`config.mk`:
```
export PLATFORM = asap7
export DESIGN_NAME = counter_unit
export DESIGN_NICKNAME = d
export VERILOG_FILES = /design/src/rtl/counter_unit.sv
export SDC_FILE = /design/constraint.sdc
export NUM_CORES = 1
export LEC_CHECK = 0
export BUFFER_PORTS_ARGS = -buffer_cell BUFx2_ASAP7_75t_R
export CAP_MARGIN = 15
export CORE_MARGIN = 1
export CORE_UTILIZATION = 50
export CORNER = TC
export CTS_CLUSTER_SIZE = 8
export DETAILED_ROUTE_END_ITERATION = 16
export GPL_TIMING_DRIVEN = 0
export PLACE_DENSITY = 0.76
export SLEW_MARGIN = 25
export SYNTH_ARGS = -nofsm -noshare
export SYNTH_HDL_FRONTEND = slang
export SYNTH_SLANG_ARGS = --single-unit
```
`constraint.sdc`:
```
# times in ps, capacitances in fF
create_clock -name clk -period 300 [get_ports clk]
set_clock_uncertainty 15 [all_clocks]
set_input_delay 15 -clock clk [delete_from_list [all_inputs] [get_ports clk]]
set_output_delay 15 -clock clk [all_outputs]
set_load 2 [all_outputs]
```
`src/rtl/counter_unit.sv`:
```
// Loadable up/down counter with an enable prescaler, sticky wrap carry and a
// one-cycle wrap pulse; every output comes straight from a flop.
module counter_unit #(
    parameter int WIDTH          = 8,
    parameter int PRESCALE_WIDTH = 4
) (
    input  logic                      clk,
    input  logic                      reset,
    input  logic                      enable,
    input  logic                      up_down,
    input  logic                      load,
    input  logic [WIDTH-1:0]          load_value,
    input  logic [PRESCALE_WIDTH-1:0] prescale,
    input  logic                      carry_clear,
    output logic [WIDTH-1:0]          counter_value,
    output logic                      counter_carry,
    output logic                      tick
);

    logic [PRESCALE_WIDTH-1:0] pcnt_q, pcnt_d;
    logic [WIDTH-1:0]          count_q, count_d;
    logic                      carry_q, carry_d;
    logic                      tick_q, tick_d;
    logic                      wrap;

    always_comb begin
        pcnt_d  = pcnt_q;
        count_d = count_q;
        wrap    = 1'b0;
        if (load) begin
            count_d = load_value;
            pcnt_d  = '0;
        end else if (enable) begin
            // >= rather than == so a live drop of prescale below pcnt steps at once
            if (pcnt_q >= prescale) begin
                pcnt_d = '0;
                if (up_down) begin
                    wrap    = (count_q == '1);
                    count_d = count_q + 1'b1;
                end else begin
                    wrap    = (count_q == '0);
                    count_d = count_q - 1'b1;
                end
            end else begin
                pcnt_d = pcnt_q + 1'b1;
            end
        end
        tick_d  = wrap;
        carry_d = wrap ? 1'b1 : (carry_clear ? 1'b0 : carry_q);
    end

    always_ff @(posedge clk) begin
        if (reset) begin
            pcnt_q  <= '0;
            count_q <= '0;
            carry_q <= 1'b0;
            tick_q  <= 1'b0;
        end else begin
            pcnt_q  <= pcnt_d;
            count_q <= count_d;
            carry_q <= carry_d;
            tick_q  <= tick_d;
        end
    end

    assign counter_value = count_q;
    assign counter_carry = carry_q;
    assign tick          = tick_q;

endmodule

```
==> reports/qor.txt, run 1 <==
=================================================================================
Share of power burned in registers                                          0.434
First-pass GRT wire length                                                 531 um
Async set or reset register ratio after synthesis                               0
Cell leakage power                                                        17.3 nW
Number of instances in the synthesized netlist                                128
P&R area growth vs syn                                                      29.2%
Endpoints failing hold                                                          0
Clk sink count                                                                 14
Cell depth of the worst flop-to-flop path                                       6
Actual transition at the worst max-transition pin                         56.9 ps
DRT iter0 DRCs                                                                 46
DRT Wirelength                                                             314 um
Initial Utilization                                                         0.526
# IOs                                                                          28
Worst Hold Class                                                     input port to flip-flop
Via density per instance                                                     6.25
Part of the cycle the worst path needs                                      0.984
Overall fraction of global-route tracks in use                             0.0691
Fmax                                                                     3390 MHz
Final critical-path required period                                        295 ps
Switching power summed over all nets                                    0.0432 mW
Syn. warnings                                                                   1
CTS tree                                                                     done
Total via count in the routed design                                         1338
Vias in the first global route                                               1314
Mapped cell area                                                        15.8 um^2
Deepest level of the CTS H-tree                                                 1
Post-route M2 wirelength                                                   116 um
DRC                                                                             0
Number of iterations in the first detailed-routing pass                         3
DP HPWL                                                                    252 um
DIE WIDTH                                                                 7.62 um
Final-stage net count                                                         194
M3 routed wirelength                                                       155 um
Maximum fanout count along the critical path                                    6
Hold Path Stages                                                                3
Clock share of power                                                        0.253
Share of synthesized area occupied by flip-flops and latches                0.259
Pin count of the biggest net entering global routing                           11
Routed len/inst                                                           1.47 um
Antenna diode count                                                             0
Ys flop type                                                         DFFHQNx1_ASAP7_75t_R
Share of the synthesized area in the top cell type                          0.259
Flip-flop and latch count after synthesis                                      14
Largest area contributor in the synthesized netlist                  DFFHQNx1_ASAP7_75t_R
Data required time of the worst path                                       318 ps
Startpoint types                                                        flip-flop
Fraction of final layout cells with drive strength greater than 1           0.529
ANT nets after route                                                            0
Count of standard-cell rows                                                    20
Slack of the worst reg-to-reg path                                           5 ps
Clock latency of the later-clocked register in the worst-skew pair          43 ps
Maximum VDD drop                                                          3.80 mV
Unique masters post-synth                                                      36
Post-layout worst setup margin                                            4.65 ps
Unrepaired setup endpoints after global routing                                no
Maximum Capacitance Violations                                                  0
Final core area utilization                                                 0.679
Total power per unit cell area                                       6930 nW/um^2
Syn_area_per_cell                                                      0.123 um^2
Most common cell after layout, fill and taps aside                   BUFx2_ASAP7_75t_R
Fraction of power spent switching nets                                      0.306
Final weighted congestion in routability-driven placement                   0.472
M4 Wirelength                                                               27 um
Placeable core region                                                   30.0 um^2
Full die area                                                           58.0 um^2
Worst relative slew slack                                                   0.822
Number of buffers on the longest clock path                                     2
Setup violations, final                                                         0
Root Buffer Master                                                   BUFx2_ASAP7_75t_R
CP Class                                                             flip-flop to flip-flop
Part of the total power dissipated in combinational logic                   0.313
CP Capture Type                                                         flip-flop
Total global routing overflow                                                   0
Height of the die                                                         7.62 um
Ranking of synthesized cells by area                                 DFFHQNx1_ASAP7_75t_R 26%, AND2x2_ASAP7_75t_R 6.6%, NAND2x1_ASAP7_75t_R 5.5%
Number of buffers inserted during clock tree synthesis                          3
Run status                                                           finished, final reports clean
Data arrival time at the worst-slack endpoint                              313 ps
Register clock-pin slew on the reported worst setup and hold paths          28 ps
Post-Syn Nets                                                                 147
Highest-count cells in the layout ignoring fill and taps             45 x BUFx2_ASAP7_75t_R, 13 x INVx1_ASAP7_75t_R, 12 x AND2x2_ASAP7_75t_R, 12 x DFFHQNx1_ASAP7_75t_R, 10 x NAND2x1_ASAP7_75t_R
Port-buffer cells                                                              26
Post-placement setup slack                                               -3.25 ps
Cell-internal power                                                     0.0982 mW
Number of pins with negative max-slew slack in the final report                 0
=================================================================================
kinds of logic (layout without fill, tap and decap cells):
| family | count (synthesis) | count (layout) | synth area share |
|---|---|---|---|
| compound gates | 34 | 34 | 0.278 |
| flops | 14 | 14 | 0.259 |
| xor+xnor | 6 | 6 | 0.0609 |
| fa+ha+maj | 2 | 2 | 0.0212 |
| simple gates | 51 | 51 | 0.302 |
| buf+inv | 21 | 67 | 0.0794 |
worst max-delay path, cell delays in order, from the launching register on:
cell	delay [ps]
DFFHQNx2_ASAP7_75t_R	80
OR4x1_ASAP7_75t_R	47
OR5x1_ASAP7_75t_R	60
OR2x2_ASAP7_75t_R	29
OA21x2_ASAP7_75t_R	20
OAI21x1_ASAP7_75t_R	12
BUFx2_ASAP7_75t_R	20
power by group through the flow:
stage / sequential (mW) / combinational [mW] / clock [mW]
floorplan: 0.0630 / 0.0314 / 0
global placement: 0.0634 / 0.0403 / 0
detailed placement: 0.0635 / 0.0408 / 0
CTS: 0.0612 / 0.0437 / 0.0365
global route: 0.0616 / 0.0462 / 0.0382
finish: 0.0614 / 0.0443 / 0.0358
registers in the layout, indices dropped and copies added (netlist names):
| name | flops |
|---|---|
| pcnt_q | 4 |
| counter_value | 8 |
| tick | 1 |
| counter_carry | 1 |
cell type report:
class                   instances  area [um^2]
clock buffers                   4        0.335
multi-input cells              93         10.5
plain buffers                   5        0.510
inverters                      16        0.744
flip-flops and latches         14         4.11
well taps                      40         1.17
fillers                       178         9.64
repair buffers                 42         3.08
timing repair:
item	CTS	global route
hold endpoints to repair	8	0
endpoints found under the setup margin	1	2
resized for setup	1	1
pin swaps	0	1
setup buffers	0	1
hold buffers	15	0
metrics by stage:
stage	setup TNS (ps)	hold WS (ps)	std cells	area, um^2	total power [mW]
floorplan	0	10.2	128	15.8	0.0944
global placement	-0.148	26.1	194	18.9	0.104
detailed placement	-3.25	26.9	194	18.9	0.104
CTS	0	0.218	213	20.3	0.142
global route	0	0.779	214	20.4	0.146
finish	0	1.54	214	20.4	0.141
synthesized netlist by cell type, types with 3 or more instances:
cell and instances:
INVx1_ASAP7_75t_R 13, AO21x1_ASAP7_75t_R 4, AOI21x1_ASAP7_75t_R 4, OR3x1_ASAP7_75t_R 7, AND2x2_ASAP7_75t_R 12, NAND2x1_ASAP7_75t_R 10
DFFHQNx1_ASAP7_75t_R 14, OR4x1_ASAP7_75t_R 6, OA21x2_ASAP7_75t_R 6, INVx2_ASAP7_75t_R 3, AO32x1_ASAP7_75t_R 3, NOR2x1_ASAP7_75t_R 3
OA211x2_ASAP7_75t_R 3, AO221x1_ASAP7_75t_R 3, XNOR2x2_ASAP7_75t_R 5, OAI21x1_ASAP7_75t_R 3, AND3x1_ASAP7_75t_R 6
metal layers:
layer,up-vias,part of all wire,global-route usage
M7,-,0,0
M6,0,0,0
M5,0,0.045,0.0253
M4,20,0.086,0.0233
M3,77,0.49,0.138
M2,693,0.37,0.151
M1,548,-,-
final timing paths:
| check | from | to |
|---|---|---|
| worst max register to register | counter_value[1] | counter_carry |
| worst min register to register | pcnt_q[1] | pcnt_q[1] |
| worst min-delay path | load | counter_value[5] |
| worst max-delay path | counter_value[1] | counter_carry |
Power figures use the tool's default switching activity.
==> run 2, diff against run 1 <==
==> constraint.sdc (replaced) <==
# times in ps, capacitances in fF
create_clock -name clk -period 300 [get_ports clk]
set_clock_uncertainty 15 [all_clocks]
set_input_delay 30 -clock clk [delete_from_list [all_inputs] [get_ports clk]]
set_output_delay 30 -clock clk [all_outputs]
set_load 2 [all_outputs]
==> run 2 against run 1 <==
  * Power shrank 1.4%
  * Clock-buffer cell count is the same
  * Critical endpoint is now counter_value[6]
  * Critical path depth is the same
  * Sequential cell count is the same
  * Final area shrank 3.9%
  * Utilization shrank 2.7 points
  * Critical path type unchanged
  * First-iteration DRC count grew 37%
  * Sequential share of layout area grew 0.82 points
  * Via count shrank 2.0%
  * Sequential power is essentially flat
  * Global-route usage shrank 0.10 points
==> reports/qor.txt, run 2 (synthesized netlist as in run 1, its figures left out) <==
=================================================================================
Slack of the worst reg-to-reg path                                          12 ps
Placeable core region                                                   30.0 um^2
P&R area growth vs syn                                                      24.1%
Total via count in the routed design                                         1311
Actual transition at the worst max-transition pin                         57.6 ps
Number of pins with negative max-slew slack in the final report                 0
Total global routing overflow                                                   0
Via density per instance                                                     6.46
Register clock-pin slew on the reported worst setup and hold paths          29 ps
DIE WIDTH                                                                 7.62 um
Critical Path Max Stage Delay                                               81 ps
Final core area utilization                                                 0.652
Number of buffers on the longest clock path                                     2
Endpoint of the worst-slack reg-to-reg timing path                   counter_value[6]
Maximum fanout count along the critical path                                    6
Root Buffer Master                                                   BUFx2_ASAP7_75t_R
Fraction of final layout cells with drive strength greater than 1           0.497
Highest metal layer used by the detailed router                                M5
Cell leakage power                                                        16.4 nW
Data arrival time at the worst-slack endpoint                              308 ps
Initial Utilization                                                         0.526
Critical hold path startpoint                                        load_value[0]
Tightest hold margin                                                      6.09 ps
Count of standard-cell rows                                                    20
Antenna diode count                                                             0
Highest-count cells in the layout ignoring fill and taps             34 x BUFx2_ASAP7_75t_R, 13 x INVx1_ASAP7_75t_R, 12 x AND2x2_ASAP7_75t_R, 12 x DFFHQNx1_ASAP7_75t_R, 10 x NAND2x1_ASAP7_75t_R
Setup violations, final                                                         0
Area of placed instances                                                18.9 um^2
# IOs                                                                          28
DP HPWL                                                                    252 um
Maximum VDD drop                                                          3.88 mV
Part of the cycle the worst path needs                                      0.960
Final critical-path required period                                        288 ps
Routed len/inst                                                           1.53 um
Final-stage net count                                                         183
Worst relative slew slack                                                   0.820
Vias in the first global route                                               1267
Final weighted congestion in routability-driven placement                   0.472
M4 Wirelength                                                               29 um
Data required time of the worst path                                       320 ps
M3 routed wirelength                                                       151 um
Multi-input combinational cell area                                     10.5 um^2
Number of flip-flops under the largest register name                            8
CTS tree                                                                     done
Worst Hold End                                                       counter_value[0]
Area of all sequential standard cells                                   4.11 um^2
Full die area                                                           58.0 um^2
Worst reg2reg path startpoint                                        counter_value[1]
Port-buffer cells                                                              26
Clock latency of the later-clocked register in the worst-skew pair          44 ps
List of cells traversed by the critical path                         FAx1 > INVx1 > OR4x1 > AO32x1 > AOI211x1 > AO221x1
Number of buffers inserted during clock tree synthesis                          3
Overall fraction of global-route tracks in use                             0.0681
Post-route M2 wirelength                                                   113 um
Pin count of the biggest net entering global routing                           11
Endpoints failing hold                                                          0
CP Capture Type                                                         flip-flop
Number of iterations in the first detailed-routing pass                         2
Fmax                                                                     3470 MHz
Clk sink count                                                                 14
Startpoint types                                                        flip-flop
ANT nets after route                                                            0
CP Class                                                             flip-flop to flip-flop
DRT iter0 DRCs                                                                 63
Run status                                                           finished, final reports clean
Crit path max-delay cell type                                        DFFHQNx2_ASAP7_75t_R
Final cell area excluding filler cells                                  19.6 um^2
DRT Wirelength                                                             311 um
Total placed cells including tap cells                                        194
First-pass GRT wire length                                                 521 um
Hold Path Stages                                                                3
Non-filler instance count after layout                                        203
Height of the die                                                         7.62 um
Total power per unit cell area                                       7110 nW/um^2
Most common cell after layout, fill and taps aside                   BUFx2_ASAP7_75t_R
DRC                                                                             0
Worst Hold Class                                                     input port to flip-flop
Maximum Capacitance Violations                                                  0
Cell depth of the worst flop-to-flop path                                       6
Deepest level of the CTS H-tree                                                 1
Fill count                                                                    175
Unrepaired setup endpoints after global routing                                no
=================================================================================
run 2: cell count changes in the layout (fill, tap and decap cells not counted), sizes merged:
cell  previous run  this run
BUF             51        40
run 2: worst max-delay path: cells and delay by family (launching register included):
kind	cells	cell delay, ps
fa+ha+maj	1	36
compound gates	3	75
buf+inv	1	25
simple gates	1	46
flops	1	81
run 2: how the worst max path moves through the flow:
stage	from	endpoint	slack, ps	depth (start not counted)
global placement	counter_value[0]	counter_value[6]	-0.1	6
detailed placement	counter_value[0]	counter_value[6]	-3	6
CTS	counter_value[1]	counter_value[6]	1	6
finish	counter_value[1]	counter_value[6]	12	6
floorplan	counter_value[0]	counter_value[6]	12	6
global route	counter_value[1]	counter_value[6]	3	6
run 2: cell type report:
cell class | instances | share of cell area
repair buffers | 31 | 0.116
clock buffers | 4 | 0.0171
inverters | 16 | 0.0379
flip-flops and latches | 14 | 0.210
multi-input cells | 93 | 0.533
plain buffers | 5 | 0.0260
well taps | 40 | 0.0595
run 2: through the flow:
stage | setup TNS [ps] | power, mW | setup slack, ps
final | 0 | 0.139 | 12.1
after global routing | 0 | 0.144 | 3.50
after CTS | 0 | 0.139 | 1.05
after detailed placement | -3.25 | 0.104 | -3.25
after global placement | -0.148 | 0.104 | -0.148
after floorplan | 0 | 0.0944 | 11.7
run 2: routing by layer:
metal  up-vias  GRT usage
M5           0     0.0289
M2         693      0.148
M1         526          -
M3          74      0.133
M4          18     0.0233
M6           0          0
M7           -          0
run 2: report_power, final:
group | switching, mW | internal (mW) | total, mW
clock | 0.0196 | 0.0164 | 0.0359
combinational | 0.0198 | 0.0223 | 0.0421
sequential | 0.00352 | 0.0579 | 0.0614
total | 0.0429 | 0.0965 | 0.139
run 2: what timing repair did:
action,4_1_cts,5_1_grt
pin swaps,0,1
endpoints found under the hold margin,3,0
setup buffers,0,1
setup endpoints to repair,1,1
hold buffers,4,0
gates resized for setup,1,1
